**src/rtl/neuron_mac_pkg.sv**
```systemverilog
// Shared defaults, Q-format split and saturation helpers for the neuron MAC.
// Helpers work on a 64-bit signed carrier, so 2*dataWidth must stay below 64.
package neuron_mac_pkg;

  localparam int NUM_WEIGHT_DEF = 784;
  localparam int ADDR_W_DEF     = 10;
  localparam int DATA_W_DEF     = 16;
  localparam int INT_W_DEF      = 4;
  localparam int FRAC_W_DEF     = DATA_W_DEF - INT_W_DEF;
  localparam int SAT_MAXW       = 64;

  typedef logic signed [SAT_MAXW-1:0] wide_t;

  // Clamp a sign-extended value into the signed range of a w-bit word.
  function automatic wide_t sat_clamp(input wide_t x, input int w);
    wide_t hi;
    wide_t lo;
    hi = (64'sd1 <<< (w - 1)) - 64'sd1;
    lo = -(64'sd1 <<< (w - 1));
    if (x > hi) return hi;
    else if (x < lo) return lo;
    else return x;
  endfunction

  // Operands are in w-bit range, so the carrier sum is exact before clamping.
  function automatic wide_t sat_add(input wide_t a, input wide_t b, input int w);
    return sat_clamp(a + b, w);
  endfunction

endpackage

```
**src/rtl/neuron_mac_sat_adder.sv**
```systemverilog
// Parameterized signed saturating adder.
module sat_adder
  import neuron_mac_pkg::*;
#(
  parameter int W = 32
) (
  input  logic signed [W-1:0] a,
  input  logic signed [W-1:0] b,
  output logic signed [W-1:0] y
);

  wide_t r;

  assign r = sat_add(SAT_MAXW'(a), SAT_MAXW'(b), W);
  assign y = W'(r);

endmodule

```
**src/rtl/neuron_mac.sv**
```systemverilog
// One fully-connected neuron: weight-memory read addressing, pipelined multiply,
// saturating accumulate, bias add and requantization back to dataWidth.
module neuron_mac
  import neuron_mac_pkg::*;
#(
  parameter int numWeight    = NUM_WEIGHT_DEF,
  parameter int addressWidth = ADDR_W_DEF,
  parameter int dataWidth    = DATA_W_DEF,
  parameter int intWidth     = INT_W_DEF
) (
  input  logic                    clk,
  input  logic                    rst_n,
  input  logic [dataWidth-1:0]    myinput,
  input  logic                    myinputValid,
  input  logic                    biasWen,
  input  logic [dataWidth-1:0]    biasIn,
  output logic                    ren,
  output logic [addressWidth-1:0] radd,
  input  logic [dataWidth-1:0]    wout,
  output logic [dataWidth-1:0]    outData,
  output logic                    outValid
);

  localparam int F  = dataWidth - intWidth;
  localparam int PW = 2 * dataWidth;
  localparam int STAGES = 2;

  logic [addressWidth-1:0] rAddr;
  logic                    last0;
  logic [STAGES:0]         vld_pipe;
  logic [STAGES:0]         last_pipe;

  logic signed [dataWidth-1:0] x_d, x_q, w_q, bias;
  logic signed [PW-1:0]        mul, sum, acc_next, bias_sh, biased, biased_shr;
  logic signed [dataWidth-1:0] out_next;
  logic                        fire;

  assign ren   = myinputValid;
  assign radd  = rAddr;
  assign last0 = (rAddr == addressWidth'(numWeight - 1));

  always_ff @(posedge clk or negedge rst_n) begin
    if (!rst_n) begin
      rAddr <= '0;
    end else if (myinputValid) begin
      rAddr <= last0 ? '0 : rAddr + 1'b1;
    end
  end

  always_ff @(posedge clk or negedge rst_n) begin
    if (!rst_n) bias <= '0;
    else if (biasWen) bias <= $signed(biasIn);
  end

  // [0]: activation captured, [1]: operands aligned with the returned weight,
  // [2]: product ready for accumulation.
  always_ff @(posedge clk or negedge rst_n) begin
    if (!rst_n) begin
      vld_pipe  <= '0;
      last_pipe <= '0;
      x_d       <= '0;
      x_q       <= '0;
      w_q       <= '0;
      mul       <= '0;
    end else begin
      vld_pipe  <= {vld_pipe[STAGES-1:0], myinputValid};
      last_pipe <= {last_pipe[STAGES-1:0], myinputValid & last0};
      x_d       <= $signed(myinput);
      x_q       <= x_d;
      w_q       <= $signed(wout);
      mul       <= PW'(x_q) * PW'(w_q);
    end
  end

  sat_adder #(.W(PW)) u_acc (
    .a(sum),
    .b(mul),
    .y(acc_next)
  );

  assign bias_sh = PW'(bias) <<< F;

  sat_adder #(.W(PW)) u_bias (
    .a(sum),
    .b(bias_sh),
    .y(biased)
  );

  assign biased_shr = biased >>> F;
  assign out_next   = dataWidth'(sat_clamp(SAT_MAXW'(biased_shr), dataWidth));

  // On the output cycle the accumulator restarts with the next vector's
  // first product, so back-to-back vectors need no bubble.
  always_ff @(posedge clk or negedge rst_n) begin
    if (!rst_n) begin
      sum      <= '0;
      fire     <= 1'b0;
      outData  <= '0;
      outValid <= 1'b0;
    end else begin
      fire     <= vld_pipe[STAGES] & last_pipe[STAGES];
      outValid <= fire;
      if (fire) begin
        outData <= out_next;
        sum     <= vld_pipe[STAGES] ? mul : '0;
      end else if (vld_pipe[STAGES]) begin
        sum <= acc_next;
      end
    end
  end

endmodule

```
**config.mk**
```make
export PLATFORM = asap7
export DESIGN_NAME = neuron_mac
export DESIGN_NICKNAME = d
export VERILOG_FILES = /design/src/rtl/neuron_mac_pkg.sv /design/src/rtl/neuron_mac_sat_adder.sv /design/src/rtl/neuron_mac.sv
export SDC_FILE = /design/constraint.sdc
export NUM_CORES = 1
export LEC_CHECK = 0
export BUFFER_PORTS_ARGS = -buffer_cell BUFx2_ASAP7_75t_R
export CORE_AREA = 1 1 31.1 31.3
export CORNER = BC
export DETAILED_ROUTE_END_ITERATION = 12
export DIE_AREA = 0 0 32.1 32.3
export GPL_ROUTABILITY_DRIVEN = 0
export PLACE_DENSITY = 0.5
export SYNTH_ARGS = -nofsm -noshare
export SYNTH_HDL_FRONTEND = slang
export SYNTH_SLANG_ARGS = --single-unit
```
**constraint.sdc**
```tcl
# times in ps, capacitances in fF
create_clock -name clk -period 1440 [get_ports clk]
set_input_delay 144 -clock clk [delete_from_list [all_inputs] [get_ports clk]]
set_output_delay 144 -clock clk [all_outputs]
set_load 3 [all_outputs]
```
==> results of run 1 <==
worst max-delay path: stages, from the launching register on:
cell and delay [ps]:
DFFASRHQNx1_ASAP7_75t_R 110, NOR2x1_ASAP7_75t_R 36, XNOR2x2_ASAP7_75t_R 27, XNOR2x2_ASAP7_75t_R 27, FAx1_ASAP7_75t_R 76, OR3x1_ASAP7_75t_R 34
INVx1_ASAP7_75t_R 13, FAx1_ASAP7_75t_R 50, XOR2x2_ASAP7_75t_R 32, FAx1_ASAP7_75t_R 69, INVx1_ASAP7_75t_R 20, FAx1_ASAP7_75t_R 25
MAJx2_ASAP7_75t_R 26, MAJx2_ASAP7_75t_R 22, OA21x2_ASAP7_75t_R 21, OA21x2_ASAP7_75t_R 21, OA221x2_ASAP7_75t_R 27, OR2x2_ASAP7_75t_R 17
MAJx2_ASAP7_75t_R 20, OA222x2_ASAP7_75t_R 24, OA222x2_ASAP7_75t_R 24, OA31x2_ASAP7_75t_R 20, MAJx2_ASAP7_75t_R 21, MAJx2_ASAP7_75t_R 21
XNOR2x1_ASAP7_75t_R 9
per-layer routing:
metal,vias to the layer above,GRT usage (%)
M7,-,0
M6,0,0
M5,0,1.225
M4,65,1.391
M3,660,12.24
M2,9761,15.21
M1,6094,-
how the worst min path moves through the flow:
stage	startpoint	depth (start not counted)	slack (ps)	to
6_report	x_d[6]	1	27	x_q[6]
5_1_grt	x_d[6]	1	28	x_q[6]
4_1_cts	x_d[6]	1	27	x_q[6]
3_5_place_dp	x_d[10]	1	31	x_q[10]
3_3_place_gp	x_d[7]	1	31	x_q[7]
2_1_floorplan	last_pipe[0]	1	31	last_pipe[1]
per-stage QoR:
step                hold WS, ps  setup WS [ps]  instances  cell area (um^2)  utilization [%]
finish                    27.19          621.8       2576             289.0            32.12
global route              28.48          593.1       2576             289.0            32.12
CTS                       26.55          616.1       2576             289.0            32.12
detailed placement        31.05          629.3       2544             281.6            31.30
global placement          30.99          644.9       2544             281.6            31.30
floorplan                 30.83          707.1       2298             276.0                -
layout by cell type, fill, tap and decap left out, drive strengths merged, types with 3 or more instances in the layout:
cell type and instances:
AND2 53, AND3 22, AND4 4, AO21 97
AO22 23, AO221 6, AO32 5, AOI21 8
AOI211 3, BUF 103, DFFASRHQN 162, FA 235
INV 484, MAJ 87, NAND2 45, NOR2 265
OA21 50, OA211 37, OA22 6, OA222 4
OA31 8, OAI21 29, OR2 88, OR3 39
OR4 12, OR5 4, TIEHI 162, XNOR2 147
XOR2 98
layout make-up:
cell class	instances	area [um^2]	share of cell area (%)
clock buffer	20	5.788	2.003
clock inverter	12	1.604	0.5549
inverter	474	20.73	7.174
multi-input combinational	1385	178.1	61.63
sequential	162	61.41	21.25
tap	278	8.106	2.805
tie	162	7.086	2.452
timing repair buffer	83	6.182	2.139
registers in the layout (all words and copies together) (netlist names):
name and count:
mul 32, sum 32, bias 16, outData 16, w_q 16, x_d 16
x_q 16, radd 10, last_pipe 3, vld_pipe 3, fire 1, outValid 1
cell families after synthesis:
group | share of synthesized area [%]
AOI/OAI and AO/OA | 11.82
xor gates and xnor gates | 14.64
adders and majority gates | 22.08
buffers and inverters | 10.92
DFF | 22.83
other | 0.01626
and+or+nand+nor | 17.69
==> summary.log, run 1 <==
qor: floorplanning.die_y 32.30 um
qor: clock_tree.post_cts_hold_buffer_count 0
qor: setup_path.critical_path_arrival 865 ps
qor: grt.overall_global_routing_usage 6.159%
qor: logic_synthesis.synth_cells 2137
qor: setup_path.timing.reg2reg.setup_slack 622 ps
qor: finish.n_fill_cell 4330
qor: clock_tree.worst_skew_pair.late_latency 69 ps
qor: place.number_of_port_buffers 79
qor: timing.rsz_0062_raised_after_global_routing false
qor: setup_path.critical_path_required 1487 ps
qor: place.dpl.hpwl 4017 um
qor: setup_path.timing.reg2reg.worst_path_depth 24
qor: timing.setup_total_negative_slack 0 ps
qor: clock_tree.cts_tree done
qor: grt.grt_pass1_wl 8272 um
qor: logic_synthesis.yosys-top-cells-area DFFASRHQNx1_ASAP7_75t_R 23%, FAx1_ASAP7_75t_R 18%, NOR2x1_ASAP7_75t_R 8.6%
qor: timing.final_hold_viol_count 0
qor: setup_path.criticalPathCategory reg -> reg
qor: clock_tree.cts.reportedPaths.clkPinSlew 13 ps
qor: timing.clock_skew 10.09 ps
qor: floorplanning.io_pins 80
qor: hold_path.hold_class reg -> reg
qor: setup_path.reg2reg_to mul[30]
qor: logic_synthesis.synthesis_warnings 1
qor: drt.drt-initial-drc-count 516
qor: grt.gr-total-overflow 0
qor: logic_synthesis.synth_ff_type DFFASRHQNx1_ASAP7_75t_R
qor: run.cap_viol_max_count 0
qor: floorplanning.core_area 899.8 um^2
qor: drt.drt-wirelength-per-cell 1.972 um
qor: setup_path.worst-path-max-fanout 23
qor: floorplanning.die_area 0.001037 mm^2
qor: finish.insertedDiodeCount 0
qor: finish.post_route_cells_drive_above_1_share 30.72%
qor: drt.remaining_drc_errors 0
qor: logic_synthesis.synth.yosys.seq_area_share 22.83%
qor: floorplanning.chipWidth 32.10 um
qor: timing.layout_min_cycle_time 818.2 ps
qor: logic_synthesis.synth_top_cell_by_area DFFASRHQNx1_ASAP7_75t_R
qor: timing.finalSetupViolations 0
qor: setup_path.crit_path_end_kind register
qor: setup_path.crit_start w_q[5]
qor: clock_tree.post-cts-setup-buffers 0
qor: timing.fmaxAchievable 1222 MHz
qor: logic_synthesis.syn-mean-instance-area 0.1259 um^2
qor: logic_synthesis.ys_ff_latch 162
qor: drt.final_antenna_net_count 0
qor: floorplanning.fp-row-count 111
qor: setup_path.regToRegStartpoint w_q[5]
qor: logic_synthesis.synth.distinct_cells 42
qor: grt.grt_pass1_vias 16240
qor: drt.viasPerCell 6.436
qor: timing.worst_slew_margin_rel 41.62%
qor: clock_tree.tritoncts.num_buffers 17
qor: clock_tree.clk_tree_root_cell BUFx8_ASAP7_75t_R
qor: logic_synthesis.netlist_top_cells_count 474 x INVx1_ASAP7_75t_R, 263 x NOR2x1_ASAP7_75t_R, 235 x FAx1_ASAP7_75t_R
qor: drt.number_of_detailed_routing_iterations_run_before_antenna_repair 4
qor: clock_tree.clockBufferDepth 2
qor: timing.worstMarginPinSlew 186.8 ps
qor: floorplanning.floorplan.initialDensity 29.89%
qor: clock_tree.tritoncts_num_sinks 162
qor: logic_synthesis.synthArstFlopShare 100.0%
qor: drt.finalWirelength 5080 um
qor: setup_path.endpoint mul[30]
qor: finish.area.growth.synth_to_final 7.465%
qor: setup_path.crit_path_start_kind register
qor: finish.layout.nets 2572
qor: logic_synthesis.yosysMostFrequentCell INVx1_ASAP7_75t_R
qor: drt.route.top_layer_used M5
qor: drt.m3_length 2490 um
qor: drt.detailroute.wirelength.m4 355 um
qor: logic_synthesis.yosys.area.top_type_share 22.83%
qor: clock_tree.cts.repair.resized 0
qor: logic_synthesis.synth_area 268.9 um^2
qor: clock_tree.htree_levels 4
qor: grt.grt_start_max_net_pins 92
qor: outcome.status complete, no violations
qor: drt.routed_via_count 16580
qor: timing.fin_crit_sh 56.82%
qor: drt.route.layer.m2.wl 2157 um
qor: timing.slew_violations 0
Power of run 1 is left out: the tool's default activity adds up to more than one toggle a clock period on the data nets, which glitch-free logic cannot reach.
==> inputs of run 2 (changes only) <==
==> constraint.sdc (replaced) <==
# times in ps, capacitances in fF
create_clock -name clk -period 770 [get_ports clk]
set_input_delay 77 -clock clk [delete_from_list [all_inputs] [get_ports clk]]
set_output_delay 77 -clock clk [all_outputs]
set_load 3 [all_outputs]
==> run 2 against run 1 <==
Against the previous run: sequential cell count did not move; wire length grew 0.37%; setup slack worse by 590 ps; non-clock buffer count increased by 46; cell area up 1.4%; clock skew down 1.7 ps; critical path depth grew 2; first-iteration DRC count fell by 22%.
==> summary.log, run 2 (synthesized netlist as in run 1, its figures left out) <==
qor: timing.fmaxAchievable 1347 MHz [+10%]
qor: timing.worst_slack 27.46 ps [-594.3 ps]
qor: timing.worst_slew_margin_rel 49.07% [+7.5 points]
qor: setup_path.critical_path_arrival 787 ps [-78 ps]
qor: grt.grt_pass1_vias 16270 [+0.23%]
qor: setup_path.crit_path_end_kind register
qor: clock_tree.worst_skew_pair.late_latency 66 ps [-3 ps]
qor: clock_tree.htree_levels 4 [unchanged]
qor: setup_path.worst-path-max-fanout 16 [-30%]
qor: timing.final.hold.worst_slack 9.113 ps [-18.07 ps]
qor: setup_path.endpoint mul[30]
qor: finish.most-common-layout-cells 474 x INVx1_ASAP7_75t_R, 263 x NOR2x1_ASAP7_75t_R, 235 x FAx1_ASAP7_75t_R
qor: finish.n_fill_cell 4275 [-1.3%]
qor: drt.drt-initial-drc-count 404 [-22%]
qor: grt.gr-total-overflow 0 [unchanged]
qor: timing.layout_min_cycle_time 742.5 ps [-75.67 ps]
qor: clock_tree.clk_tree_root_cell BUFx8_ASAP7_75t_R
qor: finish.area.growth.synth_to_final 8.977%
qor: finish.largest_registers mul x32, sum x32
qor: timing.fin_crit_sh 96.43% [+40 points]
qor: clock_tree.post-cts-setup-buffers 0 [unchanged]
qor: finish.final_core_utilization 32.57% [+0.45 points]
qor: grt.grt_pass1_wl 8359 um [+1.1%]
qor: drt.viasPerCell 6.394 [-0.66%]
qor: drt.drt-wirelength-per-cell 1.945 um [-1.3%]
qor: finish.most_common_cell_after_layout_fill_and_taps_aside INVx1_ASAP7_75t_R
qor: setup_path.criticalPathCategory reg -> reg
qor: setup_path.crit_path_start_kind register
qor: setup_path.crit_start w_q[2]
qor: place.number_of_port_buffers 79 [unchanged]
qor: timing.setup_total_negative_slack 0 ps [unchanged]
qor: outcome.status complete, no violations
qor: hold_path.timing.hold.worst.start myinput[0]
qor: drt.finalWirelength 5099 um [+0.37%]
qor: floorplanning.io_pins 80 [unchanged]
qor: setup_path.timing.critical_path.mode_cell MAJx2_ASAP7_75t_R
qor: floorplanning.core_area 899.8 um^2 [unchanged]
qor: floorplanning.die_y 32.30 um [unchanged]
qor: hold_path.hold_class in -> reg
qor: setup_path.critical_path_required 815 ps [-672 ps]
qor: run.cap_viol_max_count 0 [unchanged]
qor: drt.routed_via_count 16760 [+1.1%]
qor: timing.slew_violations 0 [unchanged]
qor: floorplanning.die_area 0.001037 mm^2 [unchanged]
qor: drt.remaining_drc_errors 0 [unchanged]
qor: clock_tree.cts.reportedPaths.clkPinSlew 13 ps [about the same]
qor: grt.overall_global_routing_usage 6.209% [+0.051 points]
qor: timing.clock_skew 8.413 ps [-1.678 ps]
qor: setup_path.regToRegStartpoint w_q[2]
qor: setup_path.critical_path.slowest_cell FAx1_ASAP7_75t_R
qor: setup_path.timing.reg2reg.setup_slack 27 ps [-594 ps]
qor: finish.post_route_cells_drive_above_1_share 32.05% [+1.3 points]
qor: floorplanning.floorplan.initialDensity 29.89% [unchanged]
qor: floorplanning.fp-row-count 111 [unchanged]
qor: setup_path.timing.reg2reg.worst_path_depth 26 [+8.3%]
qor: place.dp_worst_setup_slack 35.46 ps [-593.8 ps]
qor: timing.worstMarginPinSlew 163.0 ps [-23.85 ps]
qor: timing.final_hold_viol_count 0 [unchanged]
qor: drt.final_antenna_net_count 0 [unchanged]
qor: clock_tree.clockBufferDepth 2 [unchanged]
qor: place.dpl.hpwl 4222 um [+5.1%]
qor: grt.grt_start_max_net_pins 68 [-26%]
qor: clock_tree.tritoncts_num_sinks 162 [unchanged]
qor: finish.layout.nets 2618 [+1.8%]
qor: floorplanning.chipWidth 32.10 um [unchanged]
qor: clock_tree.post_cts_hold_buffer_count 0 [unchanged]
qor: finish.insertedDiodeCount 0 [unchanged]
qor: setup_path.critPathMaxStageDelay 73 ps [-37 ps]
qor: clock_tree.tritoncts.num_buffers 17 [unchanged]
qor: timing.finalSetupViolations 0 [unchanged]
qor: drt.number_of_detailed_routing_iterations_run_before_antenna_repair 4 [unchanged]
qor: timing.rsz_0062_raised_after_global_routing false
qor: clock_tree.cts_tree done
qor: setup_path.reg2reg_to mul[30]
qor: clock_tree.cts.repair.resized 0 [unchanged]
[run 2: cell types whose count changed in the layout (fill, tap and decap cells not counted)]
cell and delta:
BUFx8_ASAP7_75t_R +2, INVx3_ASAP7_75t_R +2, BUFx6f_ASAP7_75t_R +2, BUFx3_ASAP7_75t_R +44
CKINVDCx5p33_ASAP7_75t_R +1, INVx4_ASAP7_75t_R -4, BUFx12_ASAP7_75t_R +1, BUFx2_ASAP7_75t_R -1
CKINVDCx6p67_ASAP7_75t_R -2
[run 2: final cells by class]
class	instances	area, um^2	area share, %
Inverter	474	20.73	7.074
Clock buffer	22	6.299	2.149
Tie cell	162	7.086	2.418
Sequential cell	162	61.41	20.95
Timing Repair Buffer	129	10.32	3.522
Clock inverter	9	1.021	0.3482
Multi-Input combinational cell	1385	178.1	60.77
Tap cell	278	8.106	2.766
[run 2: routing by layer]
layer | track usage (%) | routed length [um]
M4 | 1.464 | 303
M6 | 0 | 0
M3 | 12.70 | 2578
M7 | 0 | 0
M2 | 14.93 | 2149
M5 | 1.133 | 68
[run 2: how the worst min path moves through the flow]
stage | to | slack (ps) | cells past startpoint
final | x_d[0] | 9 | 1
after global placement | x_q[15] | 31 | 1
after global routing | x_d[0] | 3 | 1
after floorplan | last_pipe[1] | 31 | 1
after CTS | x_d[4] | 0.6 | 1
after detailed placement | x_q[1] | 31 | 1
[run 2: per-stage QoR]
step           instance area, um^2  std cells
2_1_floorplan                276.0       2298
3_3_place_gp                 285.5       2587
3_5_place_dp                 285.5       2587
4_1_cts                      292.8       2618
5_1_grt                      293.1       2621
6_report                     293.1       2621
[run 2: worst max-delay path: cells and delay by family, from the launching register on]
kind,cells,cell delay (ps)
buffers and inverters,4,94
XOR/XNOR,4,96
adder cells (fa/ha/maj),9,267
AND/OR/NAND/NOR,2,42
flip-flops,1,60
AO/OA/AOI/OAI,7,156
Power of run 2 is left out for the same reason.
==> inputs of run 3 (changes only) <==
--- a/config.mk
+++ b/config.mk
@@ -11,7 +11,7 @@
 export DETAILED_ROUTE_END_ITERATION = 12
 export DIE_AREA = 0 0 32.1 32.3
 export GPL_ROUTABILITY_DRIVEN = 0
-export PLACE_DENSITY = 0.5
+export PLACE_DENSITY_LB_ADDON = 0.1
 export SYNTH_ARGS = -nofsm -noshare
 export SYNTH_HDL_FRONTEND = slang
 export SYNTH_SLANG_ARGS = --single-unit
==> run 3 against run 2 <==
Against the previous run: worst hold slack better by 0.45 ps; maximum frequency is 2.0% higher; largest cell class unchanged; final cell count is 0.92% higher; sequential share of layout area is 0.16 points lower; setup slack better by 15 ps; clock skew is 1.1 ps higher.
==> summary.log, run 3 (synthesized netlist as in run 1, its figures left out) <==
qor: timing.clock_skew 9.476 ps [+1.064 ps]
qor: timing.worstMarginPinSlew 175.0 ps [+12.00 ps]
qor: clock_tree.tritoncts_num_sinks 162 [unchanged]
qor: timing.worst_slew_margin_rel 45.32% [-3.7 points]
qor: finish.insertedDiodeCount 0 [unchanged]
qor: floorplanning.fp-row-count 111 [unchanged]
qor: setup_path.critPathMaxStageDelay 73 ps [about the same]
qor: timing.fin_crit_sh 94.50% [-1.9 points]
qor: setup_path.timing.critical_path.mode_cell MAJx2_ASAP7_75t_R
qor: drt.remaining_drc_errors 0 [unchanged]
qor: floorplanning.core_area 899.8 um^2 [unchanged]
qor: setup_path.criticalPathCategory reg -> reg
qor: finish.post_route_cells_drive_above_1_share 32.74% [+0.69 points]
qor: timing.final_hold_viol_count 0 [unchanged]
qor: grt.grt_pass1_vias 16330 [+0.34%]
qor: grt.grt_pass1_wl 8577 um [+2.6%]
qor: timing.fmaxAchievable 1374 MHz [+2.0%]
qor: drt.drt-wirelength-per-cell 1.987 um [+2.1%]
qor: finish.largest_registers mul x32, sum x32
qor: floorplanning.die_y 32.30 um [unchanged]
qor: grt.gr-total-overflow 0 [unchanged]
qor: timing.rsz_0062_raised_after_global_routing false
qor: grt.grt_start_max_net_pins 106 [+56%]
qor: timing.setup_total_negative_slack 0 ps [unchanged]
qor: setup_path.crit_path_start_kind register
qor: clock_tree.clockBufferDepth 2 [unchanged]
qor: finish.most-common-layout-cells 474 x INVx1_ASAP7_75t_R, 263 x NOR2x1_ASAP7_75t_R, 235 x FAx1_ASAP7_75t_R
qor: finish.layout.nets 2641 [+0.88%]
qor: floorplanning.floorplan.initialDensity 29.89% [unchanged]
qor: drt.detailroute.wirelength.m4 192 um [-37%]
qor: clock_tree.tritoncts.num_buffers 17 [unchanged]
qor: timing.layout_min_cycle_time 727.7 ps [-14.89 ps]
qor: setup_path.crit_path_end_kind register
qor: drt.route.layer.m2.wl 2282 um [+6.2%]
qor: run.cap_viol_max_count 0 [unchanged]
qor: place.dpl.hpwl 4381 um [+3.8%]
qor: finish.area.growth.synth_to_final 9.823%
qor: clock_tree.clk_tree_root_cell BUFx8_ASAP7_75t_R
qor: floorplanning.io_pins 80 [unchanged]
qor: clock_tree.worst_skew_pair.late_latency 67 ps [about the same]
qor: drt.finalWirelength 5255 um [+3.1%]
qor: place.number_of_port_buffers 79 [unchanged]
qor: setup_path.critical_path_arrival 773 ps [-14 ps]
qor: setup_path.critical-path-top-delay-family adder cells
qor: timing.finalSetupViolations 0 [unchanged]
qor: setup_path.timing.reg2reg.setup_slack 42 ps [+15 ps]
qor: timing.slew_violations 0 [unchanged]
qor: drt.drt-initial-drc-count 359 [-11%]
qor: clock_tree.cts.reportedPaths.clkPinSlew 11 ps [-2 ps]
qor: floorplanning.chipWidth 32.10 um [unchanged]
qor: drt.final_antenna_net_count 0 [unchanged]
qor: clock_tree.cts_tree done
qor: setup_path.critical_path.slowest_cell FAx1_ASAP7_75t_R
qor: finish.most_common_cell_after_layout_fill_and_taps_aside INVx1_ASAP7_75t_R
qor: grt.overall_global_routing_usage 6.432% [+0.22 points]
qor: setup_path.critPathBufInv 4 [unchanged]
qor: setup_path.worst-path-max-fanout 18 [+2]
qor: floorplanning.die_area 0.001037 mm^2 [unchanged]
qor: drt.number_of_detailed_routing_iterations_run_before_antenna_repair 4 [unchanged]
qor: drt.viasPerCell 6.247 [-2.3%]
qor: drt.routed_via_count 16520 [-1.4%]
qor: outcome.status complete, no violations
qor: setup_path.critical_path_required 815 ps [about the same]
qor: clock_tree.htree_levels 4 [unchanged]
qor: hold_path.hold_class in -> reg
qor: drt.m3_length 2702 um [+4.8%]
run 3: metrics by stage:
| step | hold slack, ps | utilization, % | worst slack (ps) | instances | area [um^2] |
|---|---|---|---|---|---|
| 3_3_place_gp | 31.01 | 31.76 | 38.59 | 2590 | 285.8 |
| 5_1_grt | 3.952 | 32.82 | 8.505 | 2645 | 295.4 |
| 4_1_cts | 0.04290 | 32.81 | 20.76 | 2643 | 295.2 |
| 6_report | 9.563 | 32.82 | 42.35 | 2645 | 295.4 |
| 3_5_place_dp | 31.28 | 31.76 | 33.43 | 2590 | 285.8 |
| 2_1_floorplan | 30.83 | - | 37.12 | 2298 | 276.0 |
run 3: repair_timing:
item,4_1_cts,5_1_grt
gates resized for setup,0,0
setup endpoints to repair,0,1
hold endpoints to repair,21,0
hold buffers,21,0
setup buffers,0,2
run 3: layer usage:
| layer | part of all wire [%] | up-vias | GRT usage (%) |
|---|---|---|---|
| M4 | 3.7 | 60 | 1.236 |
| M2 | 43 | 9842 | 15.46 |
| M6 | 0 | 0 | 0 |
| M3 | 51 | 387 | 13.34 |
| M7 | 0 | - | 0 |
| M1 | - | 6234 | - |
| M5 | 1.5 | 0 | 1.237 |
run 3: path summary, 6_finish.rpt:
check | start | depth (start not counted) | to
setup / recovery | w_q[1] | 26 | mul[30]
hold / removal | wout[7] | 1 | w_q[7]
setup reg to reg | w_q[1] | 26 | mul[30]
hold reg to reg | x_d[7] | 1 | x_q[7]
max in group asynchronous | rst_n | 3 | x_q[4]
min in group asynchronous | rst_n | 1 | radd[7]
run 3: final cells by class:
| type | instances | area [um^2] |
|---|---|---|
| Sequential cell | 162 | 61.41 |
| Tap cell | 278 | 8.106 |
| Multi-Input combinational cell | 1385 | 178.1 |
| Clock buffer | 21 | 6.182 |
| Tie cell | 162 | 7.086 |
| Timing Repair Buffer | 152 | 12.03 |
| Fill cell | 4428 | 604.5 |
| Inverter | 474 | 20.73 |
| Clock inverter | 11 | 1.706 |
Power of run 3 is left out for the same reason.
